`src/rtl/instr_dispatch.sv`:
```
// instr_dispatch: instruction FIFO feeding a three-state dispatcher that issues
// LOAD / STORE / GEMM requests over req/ack handshakes, with RAW/WAW hazard
// protection against outstanding LOAD and GEMM results.
//
// Ports:
//   CLK, nRST                      clock, asynchronous active-low reset
//   instrFIFO_WEN/_wdata           push strobe and 40-bit instruction
//   instrFIFO_full/_empty          registered FIFO status
//   load_req/ack, load_matrix/addr         LOAD issue handshake + payload
//   store_req/ack, store_matrix/addr       STORE issue handshake + payload
//   gemm_req/ack, gemm_new_weight, gemm_rd/rs1/rs2/rs3  GEMM issue
//   load_done/_id, gemm_done/_id   completion reports
//   idle                           FIFO empty, FSM idle, nothing outstanding
//
// Build option: define DISPATCH_SCOREBOARD_EN for a per-matrix busy vector;
// otherwise a 7-bit outstanding counter gates STORE and GEMM.
module instr_dispatch #(
  parameter int unsigned FIFO_DEPTH = 8
) (
  input  logic        CLK,
  input  logic        nRST,
  input  logic        instrFIFO_WEN,
  input  logic [39:0] instrFIFO_wdata,
  output logic        instrFIFO_full,
  output logic        instrFIFO_empty,
  output logic        load_req,
  input  logic        load_ack,
  output logic [5:0]  load_matrix,
  output logic [31:0] load_addr,
  output logic        store_req,
  input  logic        store_ack,
  output logic [5:0]  store_matrix,
  output logic [31:0] store_addr,
  output logic        gemm_req,
  input  logic        gemm_ack,
  output logic        gemm_new_weight,
  output logic [5:0]  gemm_rd,
  output logic [5:0]  gemm_rs1,
  output logic [5:0]  gemm_rs2,
  output logic [5:0]  gemm_rs3,
  input  logic        load_done,
  input  logic [5:0]  load_done_id,
  input  logic        gemm_done,
  input  logic [5:0]  gemm_done_id,
  output logic        idle
);

  localparam int unsigned AW = $clog2(FIFO_DEPTH);
  localparam int unsigned CW = AW + 1;

  localparam logic [1:0] OP_NOP   = 2'd0;
  localparam logic [1:0] OP_LOAD  = 2'd1;
  localparam logic [1:0] OP_STORE = 2'd2;
  localparam logic [1:0] OP_GEMM  = 2'd3;

  typedef struct packed {
    logic [1:0]  op;
    logic [5:0]  field;
    logic [31:0] sel;
  } instr_t;

  typedef enum logic [1:0] {S_IDLE = 2'd0, S_CHECK = 2'd1, S_ISSUE = 2'd2} state_e;

  state_e        state_q, state_d;
  instr_t        mem_q [FIFO_DEPTH];
  instr_t        instr_q, head_c;
  logic [AW-1:0] wptr_q, wptr_d, rptr_q, rptr_d;
  logic [CW-1:0] cnt_q, cnt_d;
  logic          full_q, full_d, empty_q, empty_d, idle_q, idle_d;
  logic          push_c, pop_c, stall_c, ack_hit_c, clear_c;

  logic          load_req_q, load_req_d, store_req_q, store_req_d, gemm_req_q, gemm_req_d;
  logic [5:0]    load_matrix_q, load_matrix_d, store_matrix_q, store_matrix_d;
  logic [31:0]   load_addr_q, load_addr_d, store_addr_q, store_addr_d;
  logic          gemm_nw_q, gemm_nw_d;
  logic [5:0]    gemm_rd_q, gemm_rd_d, gemm_rs1_q, gemm_rs1_d;
  logic [5:0]    gemm_rs2_q, gemm_rs2_d, gemm_rs3_q, gemm_rs3_d;

  // FIFO bookkeeping; a pop frees a slot for a same-cycle push even when full
  always_comb begin
    head_c  = mem_q[rptr_q];
    pop_c   = (state_q == S_IDLE) && !empty_q;
    push_c  = instrFIFO_WEN && (!full_q || pop_c);
    wptr_d  = push_c ? wptr_q + AW'(1) : wptr_q;
    rptr_d  = pop_c  ? rptr_q + AW'(1) : rptr_q;
    cnt_d   = cnt_q + CW'(push_c) - CW'(pop_c);
    full_d  = (cnt_d == CW'(FIFO_DEPTH));
    empty_d = (cnt_d == '0);
  end

  always_ff @(posedge CLK) begin
    if (push_c) mem_q[wptr_q] <= instr_t'(instrFIFO_wdata);
  end

  assign ack_hit_c = (load_req_q && load_ack) || (store_req_q && store_ack) ||
                     (gemm_req_q && gemm_ack);

`ifdef DISPATCH_SCOREBOARD_EN
  // Per-matrix busy vector; a set in the same cycle as a clear wins
  logic [63:0] busy_q, busy_d, set_c, clr_c;

  always_comb begin
    set_c = '0;
    clr_c = '0;
    if (load_req_q && load_ack) set_c[load_matrix_q] = 1'b1;
    if (gemm_req_q && gemm_ack) set_c[gemm_rd_q]     = 1'b1;
    if (load_done) clr_c[load_done_id] = 1'b1;
    if (gemm_done) clr_c[gemm_done_id] = 1'b1;
    busy_d = (busy_q & ~clr_c) | set_c;
  end

  always_comb begin
    stall_c = 1'b0;
    case (instr_q.op)
      OP_LOAD, OP_STORE: stall_c = busy_q[instr_q.field];
      OP_GEMM: stall_c = busy_q[instr_q.sel[23:18]] | busy_q[instr_q.sel[17:12]] |
                         busy_q[instr_q.sel[11:6]]  | busy_q[instr_q.sel[5:0]];
      default: stall_c = 1'b0;
    endcase
  end

  assign clear_c = (busy_d == '0);

  always_ff @(posedge CLK or negedge nRST) begin
    if (!nRST) busy_q <= '0;
    else       busy_q <= busy_d;
  end
`else
  // Outstanding LOAD/GEMM counter; never underflows on a stray done
  localparam int unsigned OW  = 7;
  localparam int unsigned OW1 = OW + 1;
  logic [OW-1:0] out_q, out_d;
  logic [OW1-1:0] sum_c, dec_c, diff_c;
  logic          inc_c;
  logic          unused_done_ids;

  assign unused_done_ids = ^{load_done_id, gemm_done_id};

  always_comb begin
    inc_c  = (load_req_q && load_ack) || (gemm_req_q && gemm_ack);
    sum_c  = {1'b0, out_q} + OW1'(inc_c);
    dec_c  = OW1'(load_done) + OW1'(gemm_done);
    diff_c = sum_c - dec_c;
    if (sum_c < dec_c)   out_d = '0;
    else if (diff_c[OW]) out_d = '1;
    else                 out_d = diff_c[OW-1:0];
    stall_c = ((instr_q.op == OP_GEMM) || (instr_q.op == OP_STORE)) && (out_q != '0);
  end

  assign clear_c = (out_d == '0);

  always_ff @(posedge CLK or negedge nRST) begin
    if (!nRST) out_q <= '0;
    else       out_q <= out_d;
  end
`endif

  // State register
  always_ff @(posedge CLK or negedge nRST) begin
    if (!nRST) state_q <= S_IDLE;
    else       state_q <= state_d;
  end

  // Next-state; NOPs are discarded straight out of IDLE
  always_comb begin
    state_d = state_q;
    case (state_q)
      S_IDLE:  if (!empty_q && (head_c.op != OP_NOP)) state_d = S_CHECK;
      S_CHECK: begin
        if (instr_q.op == OP_NOP) state_d = S_IDLE;
        else if (!stall_c)        state_d = S_ISSUE;
      end
      S_ISSUE: if (ack_hit_c) state_d = S_IDLE;
      default: state_d = S_IDLE;
    endcase
  end

  // Request/payload next values; payload is held until the next issue
  always_comb begin
    load_req_d     = load_req_q;
    store_req_d    = store_req_q;
    gemm_req_d     = gemm_req_q;
    load_matrix_d  = load_matrix_q;
    load_addr_d    = load_addr_q;
    store_matrix_d = store_matrix_q;
    store_addr_d   = store_addr_q;
    gemm_nw_d      = gemm_nw_q;
    gemm_rd_d      = gemm_rd_q;
    gemm_rs1_d     = gemm_rs1_q;
    gemm_rs2_d     = gemm_rs2_q;
    gemm_rs3_d     = gemm_rs3_q;
    if ((state_q == S_ISSUE) && ack_hit_c) begin
      load_req_d  = 1'b0;
      store_req_d = 1'b0;
      gemm_req_d  = 1'b0;
    end
    if ((state_q == S_CHECK) && !stall_c) begin
      case (instr_q.op)
        OP_LOAD: begin
          load_req_d    = 1'b1;
          load_matrix_d = instr_q.field;
          load_addr_d   = instr_q.sel;
        end
        OP_STORE: begin
          store_req_d    = 1'b1;
          store_matrix_d = instr_q.field;
          store_addr_d   = instr_q.sel;
        end
        OP_GEMM: begin
          gemm_req_d = 1'b1;
          gemm_nw_d  = instr_q.field[5];
          gemm_rd_d  = instr_q.sel[23:18];
          gemm_rs1_d = instr_q.sel[17:12];
          gemm_rs2_d = instr_q.sel[11:6];
          gemm_rs3_d = instr_q.sel[5:0];
        end
        default: ;
      endcase
    end
    idle_d = empty_d && (state_d == S_IDLE) && clear_c;
  end

  always_ff @(posedge CLK or negedge nRST) begin
    if (!nRST) begin
      wptr_q <= '0; rptr_q <= '0; cnt_q <= '0;
      full_q <= 1'b0; empty_q <= 1'b1; idle_q <= 1'b1;
      instr_q <= '0;
      load_req_q <= 1'b0; store_req_q <= 1'b0; gemm_req_q <= 1'b0;
      load_matrix_q <= '0; load_addr_q <= '0;
      store_matrix_q <= '0; store_addr_q <= '0;
      gemm_nw_q <= 1'b0; gemm_rd_q <= '0; gemm_rs1_q <= '0;
      gemm_rs2_q <= '0; gemm_rs3_q <= '0;
    end else begin
      wptr_q <= wptr_d; rptr_q <= rptr_d; cnt_q <= cnt_d;
      full_q <= full_d; empty_q <= empty_d; idle_q <= idle_d;
      if (pop_c) instr_q <= head_c;
      load_req_q <= load_req_d; store_req_q <= store_req_d; gemm_req_q <= gemm_req_d;
      load_matrix_q <= load_matrix_d; load_addr_q <= load_addr_d;
      store_matrix_q <= store_matrix_d; store_addr_q <= store_addr_d;
      gemm_nw_q <= gemm_nw_d; gemm_rd_q <= gemm_rd_d; gemm_rs1_q <= gemm_rs1_d;
      gemm_rs2_q <= gemm_rs2_d; gemm_rs3_q <= gemm_rs3_d;
    end
  end

  assign instrFIFO_full  = full_q;
  assign instrFIFO_empty = empty_q;
  assign idle            = idle_q;
  assign load_req        = load_req_q;
  assign load_matrix     = load_matrix_q;
  assign load_addr       = load_addr_q;
  assign store_req       = store_req_q;
  assign store_matrix    = store_matrix_q;
  assign store_addr      = store_addr_q;
  assign gemm_req        = gemm_req_q;
  assign gemm_new_weight = gemm_nw_q;
  assign gemm_rd         = gemm_rd_q;
  assign gemm_rs1        = gemm_rs1_q;
  assign gemm_rs2        = gemm_rs2_q;
  assign gemm_rs3        = gemm_rs3_q;

endmodule

```
`config.mk`:
```
export PLATFORM = asap7
export DESIGN_NAME = instr_dispatch
export DESIGN_NICKNAME = d
export VERILOG_FILES = /design/src/rtl/instr_dispatch.sv
export SDC_FILE = /design/constraint.sdc
export NUM_CORES = 1
export LEC_CHECK = 0
export ABC_CLOCK_PERIOD_IN_PS = 278
export BUFFER_PORTS_ARGS = -buffer_cell BUFx4_ASAP7_75t_R
export CELL_PAD_IN_SITES_DETAIL_PLACEMENT = 1
export CELL_PAD_IN_SITES_GLOBAL_PLACEMENT = 2
export CORE_MARGIN = 1
export CORE_UTILIZATION = 25
export CORNER = BC
export CTS_CLUSTER_DIAMETER = 15
export DETAILED_ROUTE_END_ITERATION = 8
export PLACE_DENSITY = 0.53
export SLEW_MARGIN = 20
export SYNTH_ARGS = -nofsm -noshare
export SYNTH_HDL_FRONTEND = slang
export SYNTH_SLANG_ARGS = --single-unit
```
`constraint.sdc`:
```
# times in ps, capacitances in fF
create_clock -name CLK -period 278 [get_ports CLK]
set_clock_uncertainty 10 [all_clocks]
set_input_delay 55.6 -clock CLK [delete_from_list [all_inputs] [get_ports CLK]]
set_output_delay 55.6 -clock CLK [all_outputs]
set_load 10 [all_outputs]
```
Word-level counts from Yosys, hierarchy flattened. Memories as Yosys holds them, arrays and structs flattened. Index checks and enable logic that the tools add are counted.

Register bits after elaboration: 166. Memory bits (writable): 320. Output and inout port bits: 107. Logic and storage cells: 85. Memories kept: 1.

Add/subtract/negate cells: 7. Order comparisons: 1. Equality and inequality tests: 6. Multiplexer cells: 18. Reductions and logical operators: 29.

Memory list: mem_q (depth 8, bits a word 40, rd ports 1, clocked after Yosys merged registers in 0, wr ports 1, line 65) `instr_t mem_q [FIFO_DEPTH];`.

Operators by type and width (count): $mux 7 (2); $logic_and 1x1->1 (11); $mux 1 (11); $add 7x1->8 (1); $lt 8x2->1 (1); $mux 2 (4); $sub 8x2->8 (1); $logic_not 7->1 (1); $reduce_bool 7->1 (1); $add 3x1->3 const B (2); $eq 2x2->1 const B (3); $logic_not 2->1 (3); $pmux 2 s3 (1); $reduce_and 2->1 (3); $logic_or 1x1->1 (5); $add 4x1->4 (1); $eq 2x1->1 const B (2); $eq 4x4->1 const B (1); $logic_not 4->1 (1); $sub 4x1->4 (1); $logic_not 1->1 (3); $add 1x1->2 (1); $reduce_bool 2->1 (1).

Longest topological paths before layout. Gate-level depths: netlist of run 1.

Word-level depth: 9. Depth in mapped cells: 12.

Worst setup path after synthesis of run 1. OpenSTA, ideal clock, no wires.

Path kind: register -> register. Start point: register gemm_req_q, in the netlist gemm_req. End point: register idle_q, in the netlist idle. Library setup time: 14.9 ps. Arrival time: 288.8 ps. Setup slack: -35.7 ps. Stages on the path, launching flop included: 13. Path buffers: 1. Clock period less this slack: 313.7 ps. Path through: DFFASRHQNx1 -> INVx2 -> AO22x1 -> BUFx3 -> AO21x1 -> FAx1 -> INVx1 -> AND3x1 -> OA21x2 -> AOI211x1 -> AO21x1 -> NOR2x1 -> AND4x2.

Word-level cells in the longest chain between the ends: 8. Elaborated cells on any way between the ends: 14. Classes of those cells: add/sub: 2; order compare: 1; mux: 4; reduce/logical: 7.

RTL lines: start, declared (line 72) `logic load_req_q, load_req_d, store_req_q, store_req_d, gemm_req_q, gemm_req_d;`; start signal, assigned (line 237) `load_req_q <= load_req_d; store_req_q <= store_req_d; gemm_req_q <= gemm_req_d;`; $logic_and 1x1->1 * (line 140) `inc_c = (load_req_q && load_ack) || (gemm_req_q && gemm_ack);`; $logic_or 1x1->1 * (line 140); $add 7x1->8 * (line 141) `sum_c = {1'b0, out_q} + OW1'(inc_c);`; $sub 8x2->8 (line 143) `diff_c = sum_c - dec_c;`; $mux 7 (line 145) `else if (diff_c[OW]) out_d = '1;`; $mux 7 * (line 144) `if (sum_c < dec_c) out_d = '0;`; via out_d[5] (line 132) `logic [OW-1:0] out_q, out_d;`; $logic_not 7->1 * (line 150) `assign clear_c = (out_d == '0);`; $logic_and 1x1->1 * (line 220) `idle_d = empty_d && (state_d == S_IDLE) && clear_c;`; via idle_d (line 69) `logic full_q, full_d, empty_q, empty_d, idle_q, idle_d;`; end signal, assigned (line 235) `full_q <= full_d; empty_q <= empty_d; idle_q <= idle_d;`; end, declared (line 69).

The timed path passes the listed nets; every way through them passes the cells marked *. A chain may end at the register's enable or synchronous reset.

Worst setup path in the final report of run 1.
Start point: register gemm_req_q, in the netlist gemm_req. End point: register idle_q, in the netlist idle.

Word-level cells in the longest chain between the ends: 8. Elaborated cells on any way between the ends: 14. Classes of those cells: add/sub: 2; order compare: 1; mux: 4; reduce/logical: 7.

RTL lines (line): $logic_and 1x1->1 * (96, 140); $logic_or 1x1->1 (140); $add 7x1->8 (141); $sub 8x2->8 (143); $mux 7 (145); $mux 7 (144); $logic_not 7->1 (150); $logic_and 1x1->1 * (220); via idle_d (69).

Marked as above.

==> metrics.md, run 1 <==
| Metric | Value |
|---|---|
| Run status | `complete, but fails checks` |
| Failing checks | `setup timing` |
| RSZ-0062 raised after global routing | `true` |
| Fillers | `around 6600` |
| # IOs | `about 170` |
| Post-DP HPWL | `between 5 and 6 mm` |
| Fin crit share | `105%` |
| R2R setup slack | `-14 ps` |
| Max IR drop VDD | `about 0.009 V` |
| Vias after detailed routing | `21000` |
| Worst slew margin | `between 50% and 60%` |
| Setup violations, final | `2` |
| Setup crit start kind | `flop` |
| Cell count after synthesis | `2318` |
| Number of global-route vias before repair | `between 20000 and 25000` |
| Hold WC Path Type | `input port to flop` |
| Drt via density | `6.88` |
| Compound-Gate Fraction of Synth Area | `22.1%` |
| Root buf cell | `BUFx8` |
| # DRC | `0` |
| Cell taking the most area after synthesis | `DFFHQNx1` |
| WL M2 | `about 4 mm` |
| Diodes inserted | `0` |
| Post-synth top area share | `29.3%` |
| Routability cong. | `approximately 0.54` |
| Footprint of the multi-input gates | `approximately 140 um2` |
| Adder-cell share of the synthesized area | `less than 1%` |
| WL M3 | `3.75 mm` |
| Fmax | `around 3400 MHz` |
| CTS HTree Levels | `1` |
| Main combinational cell family by area after synthesis | `compound AO/OA/AOI/OAI gates` |
| Gr usage total | `between 6 and 7%` |
| Worst reg2reg path depth | `12` |
| Critical-path maximum fanout | `5` |
| Drt first-iter violations | `about 370` |
| Final hold slack | `about 5.4 ps` |
| Finished Cell Area | `about 370 um2` |
| First-pass GRT wire length | `~12 mm` |
| Synth Register Bits | `486` |
| Most common cell after layout, fill and taps aside | `AO21x1` |
| Crit path DAT | `about 350 ps` |
| Pin count of the biggest net entering global routing | `55` |
| Pleak | `approximately 210 nW` |
| Antenna-violating nets left | `0` |
| Share of cells above drive strength 1 | `between 20 and 30%` |
| DR WL M4 | `between 300 and 400 um` |
| Max-slew violation count | `0` |
| Synth Warn # | `1` |
| PD cells | `approximately 46000 nW/um2` |
| Most frequent cells in the layout | `AO21x1 (478), NOR2x1 (331), DFFHQNx1 (320)` |
| Global route overflow | `0` |
| Sequential share of the synthesized area | `about 50%` |
| Storage cell area | `approximately 160 um2` |
| Routed WL | `8.14 mm` |
| Slew @ Worst Pin | `approximately 130 ps` |
| Wire per inst | `2.67 um` |
| Drt pass-1 iters | `4` |
| Clk sinks | `486` |
| Final hold viol count | `0` |
| Synth async-reset ratio | `34.2%` |
| Crit end category | `flop` |
| Clock Latency Late Sink | `a little under 80 ps` |
| Crit path time final | `292 ps` |
| CTS tree | `built` |
| Mean Syn Cell Area | `approximately 0.14 um2` |
| Primary FF master, synth | `DFFHQNx1` |
| Hold path cells | `3` |
| Final net count | `around 2800` |
| Die width | `around 38 um` |
| Clock Pin Slew Worst Setup and Hold Paths | `between 10 and 15 ps` |
| Post-synthesis simple-gate area fraction | `21.3%` |
| Max_cap viols | `0` |
| WS Path Type | `flop to flop` |
| Max Buffers Root-to-Sink | `3` |
| TritonCTS buffer count | `29` |
| Synthesis-to-layout area growth | `15.9%` |
| Row Count | `~130` |
| Post-synthesis xor/xnor area fraction | `less than 1%` |
| Post-Place Cell Area | `349 um2` |
| Core outline area | `around 1300 um2` |
| Syn Std Cell Area | `between 300 and 400 um2` |
| DIE HEIGHT | `~38 um` |
| Largest cells by area after synthesis | `DFFHQNx1 (29%), DFFASRHQNx1 (20%), AO21x1 (13%), NOR2x1 (9.1%), AND2x2 (4.2%)` |
| Die area | `around 1400 um2` |
| Final setup margin | `-14.2 ps` |
| Starting Density | `25.3%` |
| Yosys cell types | `39` |
| Worst path required time | `roughly 330 ps` |
| IO Port Bufs | `about 150` |
[what timing repair did]
| action | 4_1_cts | 5_1_grt |
|---|---|---|
| resized for setup | 0 | 2 |
| setup buffers | 3 | 1 |
| endpoints found under the hold margin | 348 | 1 |
| pin swaps | 9 | 1 |
| setup endpoints to repair | 2 | 4 |
| hold buffers | 92 | 1 |
[registers in the layout, summed over array words and instances (netlist names), 2 cells and up]
register      count
load_addr        32
cnt_q             4
out_q             7
rptr_q            3
mem_q           320
wptr_q            3
state_q           2
gemm_rs2          6
instr_q          40
gemm_rd           6
store_addr       32
gemm_rs1          6
gemm_rs3          6
load_matrix       6
store_matrix      6
[per-stage QoR]
step,utilization (%),std cells,power (mW),TNS (ps),setup WS (ps)
5_1_grt,29.3,3048,17.5,-44.4,-23.5
4_1_cts,29.3,3046,17.0,-27.3,-14.5
3_5_place_dp,27.7,2897,14.8,-90.1,-31.6
3_3_place_gp,27.7,2897,14.7,-76.9,-30.3
6_report,29.3,3048,16.9,-25.1,-14.2
2_1_floorplan,-,2483,13.2,-54.6,-27.7
[kinds of logic after synthesis]
| family | Yosys count |
|---|---|
| buffers and inverters | 322 |
| DFF | 486 |
| xor gates and xnor gates | 13 |
| and+or+nand+nor | 767 |
| other | 1 |
| AOI/OAI and AO/OA | 727 |
| adders and majority gates | 2 |
[final cells by class]
type	count	share of cell area [%]
Clock buffer	46	3.14
Clock inverter	8	0.269
Inverter	151	1.82
Multi-Input combinational cell	1509	38.2
Sequential cell	486	42.3
Tap cell	328	2.59
Tie cell	166	1.97
Timing Repair Buffer	354	9.65
[synth_stat cells (60+ instances only)]
cell / count
NOR2x1: 331
OR2x2: 77
AO21x1: 478
NAND2x1: 60
AND2x2: 154
AND3x1: 80
DFFHQNx1: 320
BUFx2: 121
OA211x2: 89
AOI21x1: 62
INVx1: 149
DFFASRHQNx1: 166
[worst max-delay path, cell delays in order (launching register included)]
cell	delay, ps
DFFASRHQNx1	48
INVx3	7
AOI22x1	16
XNOR2x2	29
AND2x4	15
FAx1	29
INVx1	18
AND3x1	17
OA21x2	19
NOR2x1	9
OA211x2	20
OR2x2	15
AND4x2	25
[worst paths after layout]
| kind | end | startpoint |
|---|---|---|
| setup / recovery | idle$_DFF_PN1_ | gemm_req$_DFF_PN0_ |
| hold / removal | mem_q[5][4]$_DFFE_PP_ | instrFIFO_wdata[4] |
| setup reg to reg | idle$_DFF_PN1_ | gemm_req$_DFF_PN0_ |
| hold reg to reg | store_req$_DFF_PN0_ | store_req$_DFF_PN0_ |
| max in group asynchronous | rptr_q[2]$_DFFE_PN0P_ | nRST |
| min in group asynchronous | idle$_DFF_PN1_ | nRST |
[metal layers]
| metal | part of all wire (%) | track usage [%] | vias to the layer above |
|---|---|---|---|
| M7 | 0 | 0 | - |
| M6 | 0 | 0 | 0 |
| M4 | 4.3 | 1.05 | 106 |
| M2 | 48 | 17.6 | 12100 |
| M1 | - | - | 8231 |
| M5 | 1.7 | 0.966 | 0 |
| M3 | 46 | 13.4 | 573 |
[power breakdown]
group	internal [mW]	switching, mW
Sequential	5.08	1.06
Combinational	4.26	4.27
Clock	1.19	1.00
Total	10.5	6.33
(Power assumes the default switching activity.)
==> run 2, diff against run 1 <==
--- a/config.mk
+++ b/config.mk
@@ -5,7 +5,7 @@
 export SDC_FILE = /design/constraint.sdc
 export NUM_CORES = 1
 export LEC_CHECK = 0
-export ABC_CLOCK_PERIOD_IN_PS = 278
+export ABC_CLOCK_PERIOD_IN_PS = 252
 export BUFFER_PORTS_ARGS = -buffer_cell BUFx4_ASAP7_75t_R
 export CELL_PAD_IN_SITES_DETAIL_PLACEMENT = 1
 export CELL_PAD_IN_SITES_GLOBAL_PLACEMENT = 2
@@ -13,8 +13,10 @@
 export CORE_UTILIZATION = 25
 export CORNER = BC
 export CTS_CLUSTER_DIAMETER = 15
+export CTS_CLUSTER_SIZE = 25
 export DETAILED_ROUTE_END_ITERATION = 8
 export PLACE_DENSITY = 0.53
+export RECOVER_POWER = 100
 export SLEW_MARGIN = 20
 export SYNTH_ARGS = -nofsm -noshare
 export SYNTH_HDL_FRONTEND = slang
==> constraint.sdc (replaced) <==
# times in ps, capacitances in fF
create_clock -name CLK -period 252 [get_ports CLK]
set_clock_uncertainty 10 [all_clocks]
set_input_delay 50.4 -clock CLK [delete_from_list [all_inputs] [get_ports CLK]]
set_output_delay 50.4 -clock CLK [all_outputs]
set_load 10 [all_outputs]
==> run 2 against run 1 <==
Against the previous run:
- combinational power is 11% higher
- power up 7.5%
- maximum frequency rose by 0.66%
- final area is 0.37% lower
- global-route usage increased by 0.067 points
- non-clock buffer count increased by 59
- first-iteration DRC count decreased by 9.4%
- largest power group unchanged
- critical endpoint unchanged
- clock power fell by 15%
- the run still ends with setup timing unresolved
- largest cell class unchanged
==> metrics.md, run 2 (same netlist as run 1, synthesis figures left out) <==
| Metric | Value |
|---|---|
| Run status | `complete, but fails checks` |
| Failing checks | `setup timing` |
| Crit path capture | `idle$_DFF_PN1_` |
| # IOs | `between 150 and 200` |
| Row Count | `roughly 130` |
| RSZ-0062 raised after global routing | `true` |
| Biggest regs | `mem_q (320), instr_q (40)` |
| First-pass GRT wire length | `around 12 mm` |
| CTS HTree Levels | `1` |
| Critical-path maximum fanout | `5` |
| Post-Place Cell Area | `between 300 and 400 um2` |
| Setup crit start kind | `flop` |
| Crit end category | `flop` |
| Post-DP HPWL | `5.65 mm` |
| PD cells | `around 50000 nW/um2` |
| Largest reg by FF count | `mem_q` |
| Starting Density | `around 25%` |
| Worst slew margin | `a little over a third` |
| FF-to-FF Start | `gemm_req$_DFF_PN0_` |
| WL M2 | `approximately 4.0 mm` |
| CTS tree | `built` |
| Global route overflow | `0` |
| Share of cells above drive strength 1 | `a little under a third` |
| IO Port Bufs | `about 150` |
| Finished Cell Area | `between 300 and 400 um2` |
| Max IR drop VDD | `0.00887 V` |
| Core outline area | `~1300 um2` |
| Antenna-violating nets left | `0` |
| Fmax | `3450 MHz` |
| DIE HEIGHT | `approximately 38 um` |
| Final setup margin | `-38.2 ps` |
| Crit-path cells | `INVx3 -> AOI22x1 -> XNOR2x2 -> AND2x4 -> FAx1 -> INVx1 -> AND3x1 -> OA21x2 -> AND2x2 -> AOI211x1 -> NOR2x1 -> AND4x2` |
| Max reg flops | `320` |
| TritonCTS buffer count | `23` |
| Drt via density | `slightly below 7` |
| Crit path DAT | `345 ps` |
| Final hold viol count | `0` |
| Footprint of the multi-input gates | `approximately 140 um2` |
| Number of global-route vias before repair | `approximately 20000` |
| Routability cong. | `about 0.54` |
| Max_cap viols | `0` |
| Pin count of the biggest net entering global routing | `58` |
| Final hold slack | `between 7 and 8 ps` |
| Peak per-stage delay on the critical path | `roughly 49 ps` |
| WS Path Type | `flop to flop` |
| Most frequent cells in the layout | `AO21x1 (478), NOR2x1 (330), DFFHQNx1 (320)` |
| WL M3 | `3.92 mm` |
| Slew @ Worst Pin | `208 ps` |
| Synthesis-to-layout area growth | `15.4%` |
| Max Buffers Root-to-Sink | `3` |
| Vias after detailed routing | `around 21000` |
| Post-Place Setup Slack | `-56.5 ps` |
| Max-slew violation count | `0` |
| Hold WC Path Type | `input port to async pin` |
| Clk sinks | `just under 500` |
| Worst path required time | `307 ps` |
| Setup violations, final | `around 150` |
| Final Core Density | `between 20 and 30%` |
| Wire per inst | `2.73 um` |
| Root buf cell | `BUFx8` |
| Drt pass-1 iters | `3` |
| # DRC | `0` |
| Worst reg2reg path depth | `12` |
| CP max-delay cell | `DFFASRHQNx1` |
| Clock Pin Slew Worst Setup and Hold Paths | `17 ps` |
| Crit path time final | `around 290 ps` |
| Pleak | `about 210 nW` |
| Storage cell area | `~160 um2` |
| Clock Latency Late Sink | `around 77 ps` |
| Most common cell after layout, fill and taps aside | `AO21x1` |
| Die area | `approximately 1400 um2` |
| Gr usage total | `6.86%` |
| Fin crit share | `115%` |
| Drt first-iter violations | `337` |
| Routed WL | `about 8.4 mm` |
| Final net count | `~2800` |
| Worst r2r dst | `idle$_DFF_PN1_` |
| Die width | `around 38 um` |
| DR WL M4 | `approximately 380 um` |
| Diodes inserted | `0` |
| Pwr Total | `about 18 mW` |
| Fillers | `6562` |
| Crit path from | `gemm_req$_DFF_PN0_` |
| R2R setup slack | `-38 ps` |
==> run 2: changes by cell type in the layout (fill, tap and decap cells not counted), sizes merged <==
cell / before / now
BUF: 400 / 448
INV: 158 / 155
CKINVDC: 1 / 0
==> run 2: metal layers <==
layer / vias to the layer above / GRT usage (%) / share of wire [%]
M1: 8329 / - / -
M2: 12400 / 17.7 / 47
M3: 608 / 13.5 / 46
M4: 105 / 1.14 / 4.5
M5: 2 / 1.03 / 1.8
M6: 0 / 0 / 0
M7: - / 0 / 0
==> run 2: area by class of cell <==
class / count / share of cell area (%)
clock inverter: 3 / 0.103
tie: 166 / 1.97
timing repair buffer: 413 / 10.2
sequential: 486 / 42.5
inverter: 151 / 1.85
tap: 328 / 2.60
clock buffer: 35 / 2.13
timing repair inverter: 1 / 0.0238
multi-input combinational: 1509 / 38.6
==> run 2: timing repair <==
action	CTS	global route
setup buffers	5	12
hold buffers	85	0
setup endpoints to repair	43	162
resized for setup	19	51
gates cloned	1	9
hold endpoints to repair	364	0
pin swaps	9	16
==> run 2: worst max-delay path, delay by kind of cell (launching register included) <==
kind / cells / cell delay [ps]
flip-flops: 1 / 49
XOR/XNOR: 1 / 26
adder cells (fa/ha/maj): 1 / 23
AO/OA/AOI/OAI: 3 / 49
AND/OR/NAND/NOR: 5 / 93
buffers and inverters: 2 / 28
==> run 2: power by group <==
part	internal [mW]	switching, mW	leakage [nW]
Sequential	5.59	1.18	69.3
Clock	0.859	1.01	7.83
Combinational	4.68	4.80	133
Total	11.1	7.00	210
==> run 2: worst min-delay path by stage <==
| stage | end | depth (start not counted) | slack (ps) | from |
|---|---|---|---|---|
| after floorplan | idle$_DFF_PN1_ | 0 | 15 | nRST |
| after global placement | store_req$_DFF_PN0_ | 1 | 28 | store_req$_DFF_PN0_ |
| after detailed placement | store_req$_DFF_PN0_ | 1 | 29 | store_req$_DFF_PN0_ |
| after CTS | idle$_DFF_PN1_ | 4 | 1 | nRST |
| after global routing | idle$_DFF_PN1_ | 4 | 3 | nRST |
| final | idle$_DFF_PN1_ | 4 | 8 | nRST |
==> run 2: per-stage QoR <==
stage               std cells  setup TNS [ps]
detailed placement       2942            -274
floorplan                2483            -226
global placement         2942            -245
global route             3092           -2881
CTS                      3071            -145
finish                   3092            -900
==> run 3, diff against run 2 <==
--- a/config.mk
+++ b/config.mk
@@ -5,18 +5,20 @@
 export SDC_FILE = /design/constraint.sdc
 export NUM_CORES = 1
 export LEC_CHECK = 0
+export ABC_AREA = 1
 export ABC_CLOCK_PERIOD_IN_PS = 252
 export BUFFER_PORTS_ARGS = -buffer_cell BUFx4_ASAP7_75t_R
 export CELL_PAD_IN_SITES_DETAIL_PLACEMENT = 1
 export CELL_PAD_IN_SITES_GLOBAL_PLACEMENT = 2
 export CORE_MARGIN = 1
-export CORE_UTILIZATION = 25
+export CORE_UTILIZATION = 30
 export CORNER = BC
 export CTS_CLUSTER_DIAMETER = 15
 export CTS_CLUSTER_SIZE = 25
 export DETAILED_ROUTE_END_ITERATION = 8
-export PLACE_DENSITY = 0.53
+export PLACE_DENSITY = 0.61
 export RECOVER_POWER = 100
+export REMOVE_ABC_BUFFERS = 1
 export SLEW_MARGIN = 20
 export SYNTH_ARGS = -nofsm -noshare
 export SYNTH_HDL_FRONTEND = slang
==> run 3 against run 2 <==
Against the previous run:
- the run still ends with setup timing unresolved
- sequential share of layout area down 1.6 points
- sequential cell count unchanged
- power is 5.7% lower
- routed wire length rose by 2.5%
- non-clock buffer count grew 56
- combinational power is 5.0% lower
- via count increased by 1.7%
- sequential power is 8.4% lower
- critical path depth down 1
- register-to-register slack improved by 7 ps
- final cell count down 1.3%
==> metrics.md, run 3 <==
| Metric | Value |
|---|---|
| Diodes inserted | `0` |
| Slew @ Worst Pin | `roughly 170 ps` |
| Synth Warn # | `1` |
| Run status | `complete, but fails checks` |
| Final hold viol count | `0` |
| Setup crit start kind | `flop` |
| Final net count | `2803` |
| Clock Latency Late Sink | `75 ps` |
| Clock Pin Slew Worst Setup and Hold Paths | `17 ps` |
| Failing checks | `setup timing` |
| R2R setup slack | `-31 ps` |
| Most common cell in the netlist | `OA21x2` |
| Global route overflow | `0` |
| Max_cap viols | `0` |
| IO Port Bufs | `approximately 150` |
| Share of cells above drive strength 1 | `about two fifths` |
| PD cells | `~45000 nW/um2` |
| Crit end category | `flop` |
| Post-synth top area share | `between 30 and 40%` |
| Final Core Density | `37.3%` |
| TritonCTS buffer count | `23` |
| Max Buffers Root-to-Sink | `3` |
| Pleak | `approximately 230 nW` |
| Gr usage total | `8.01%` |
| Die width | `between 30 and 40 um` |
| CTS HTree Levels | `1` |
| Worst path required time | `between 300 and 400 ps` |
| Vias after detailed routing | `~22000` |
| # IOs | `roughly 170` |
| Synthesis-to-layout area growth | `23.0%` |
| Drt first-iter violations | `312` |
| Max reg flops | `between 300 and 400` |
| Cell taking the most area after synthesis | `DFFHQNx1` |
| Hold WC Path Type | `input port to flop` |
| Biggest regs | `mem_q (320), instr_q (40)` |
| Synth Register Bits | `486` |
| Starting Density | `between 30% and 40%` |
| WS Path Type | `flop to flop` |
| Largest cells by area after synthesis | `DFFHQNx1 (30%), DFFASRHQNx1 (20%), OA21x2 (11%), AO21x1 (9.8%), NAND2x1 (8.6%)` |
| Synth async-reset ratio | `about a third` |
| Fmax | `~3500 MHz` |
| Sequential share of the synthesized area | `about half` |
| Fin crit share | `112%` |
| RSZ-0062 raised after global routing | `true` |
| Hold path cells | `3` |
| DIE HEIGHT | `~34 um` |
| Post-DP HPWL | `~5 mm` |
| Drt via density | `~7` |
| Cell count after synthesis | `around 2200` |
| Routed WL | `about 8.7 mm` |
| Final setup margin | `-31.0 ps` |
| Most frequent cells in the layout | `AO21x1 (348), OA21x2 (348), DFFHQNx1 (320)` |
| Die area | `1170 um2` |
| CTS tree | `built` |
| Yosys cell types | `35` |
| Wire per inst | `around 2.8 um` |
| Pin count of the biggest net entering global routing | `78` |
| Antenna-violating nets left | `0` |
| Finished Layout Cells | `around 3100` |
| Post-synth top cells | `OA21x2 (348), AO21x1 (347), DFFHQNx1 (320)` |
| Primary FF master, synth | `DFFHQNx1` |
| Largest reg by FF count | `mem_q` |
| Pwr Total | `between 15 and 20 mW` |
| Syn Std Cell Area | `about 310 um2` |
| Max IR drop VDD | `about 0.013 V` |
| Dpl cells | `roughly 2800` |
| Final hold slack | `approximately 4.0 ps` |
| First-pass GRT wire length | `around 12 mm` |
| Routability cong. | `0.534` |
| Number of global-route vias before repair | `between 20000 and 25000` |
| Mean Syn Cell Area | `about 0.14 um2` |
| Crit path DAT | `between 300 and 400 ps` |
| Drt pass-1 iters | `4` |
| Row Count | `between 100 and 150` |
| Critical-path maximum fanout | `7` |
| Root buf cell | `BUFx8` |
| Setup violations, final | `332` |
| Core outline area | `slightly above 1000 um2` |
| Worst slew margin | `between 40% and 50%` |
| Max-slew violation count | `0` |
| Clk sinks | `a little under 500` |
| # DRC | `0` |
| Crit path time final | `around 280 ps` |
| Worst reg2reg path depth | `11` |
run 3: power breakdown:
part	total [mW]	internal, mW	leakage [nW]	switching (mW)
clock	1.88	0.867	7.82	1.01
combinational	9.01	4.39	162	4.63
sequential	6.20	5.19	64.7	1.01
total	17.1	10.4	235	6.65
run 3: timing repair:
item / in CTS / in global routing
hold buffers: 92 / 1
setup endpoints to repair: 143 / 283
pin swaps: 6 / 28
gates cloned: 5 / 42
gates resized for setup: 32 / 272
hold endpoints to repair: 297 / 4
setup buffers: 10 / 39
run 3: final timing paths:
path,startpoint,to
max in group asynchronous,nRST,instr_q[21]$_DFFE_PN0P_
setup / recovery,state_q[0]$_DFF_PN0_,mem_q[7][23]$_DFFE_PP_
hold / removal,instrFIFO_wdata[14],mem_q[7][14]$_DFFE_PP_
hold reg to reg,instr_q[1]$_DFFE_PN0P_,instr_q[1]$_DFFE_PN0P_
min in group asynchronous,nRST,instr_q[34]$_DFFE_PN0P_
setup reg to reg,state_q[0]$_DFF_PN0_,mem_q[7][23]$_DFFE_PP_
run 3: cell type report:
cell class / instances / area (um2)
clock inverter: 1 / 0.379
multi-input combinational: 1375 / 141
timing repair buffer: 469 / 50.6
tie: 166 / 7.26
clock buffer: 38 / 8.03
inverter: 220 / 9.97
sequential: 486 / 156
fill: 5781 / 642
tap: 296 / 8.63
run 3: metal layers:
| metal | routed length (um) | GRT usage, % | vias up |
|---|---|---|---|
| M4 | 396 | 1.13 | 121 |
| M7 | 0 | 0 | - |
| M5 | 159 | 1.17 | 0 |
| M3 | 4220 | 16.7 | 688 |
| M1 | - | - | 8156 |
| M2 | 3890 | 19.9 | 12800 |
| M6 | 0 | 0 | 0 |
run 3: metrics by stage:
step	setup TNS, ps	worst slack (ps)	area [um2]
after CTS	-157	-30.6	364
after global placement	-689	-48.3	346
after detailed placement	-753	-50.7	346
final	-4435	-31.0	382
after floorplan	-73429	-344	307
after global routing	-7923	-39.3	382
run 3: critical path, cell delays in order (launching register included):
cell         delay [ps]
DFFASRHQNx1          47
AND2x2               22
NAND2x2               9
BUFx2                15
AO21x1               29
NOR2x2               12
BUFx2                28
NAND2x2              18
BUFx6f               22
BUFx12f              21
NAND2x2               8
OA21x2               16
run 3: kinds of logic (layout without fill, tap and decap cells):
group	after synthesis	count (layout)	synth area share, %
XOR/XNOR	16	16	0.826
AND/OR/NAND/NOR	527	529	15.2
AO/OA/AOI/OAI	827	827	26.9
adder cells (fa/ha/maj)	3	3	0.174
other	1	166	0.0141
buffers and inverters	368	728	6.63
flip-flops	486	486	50.3
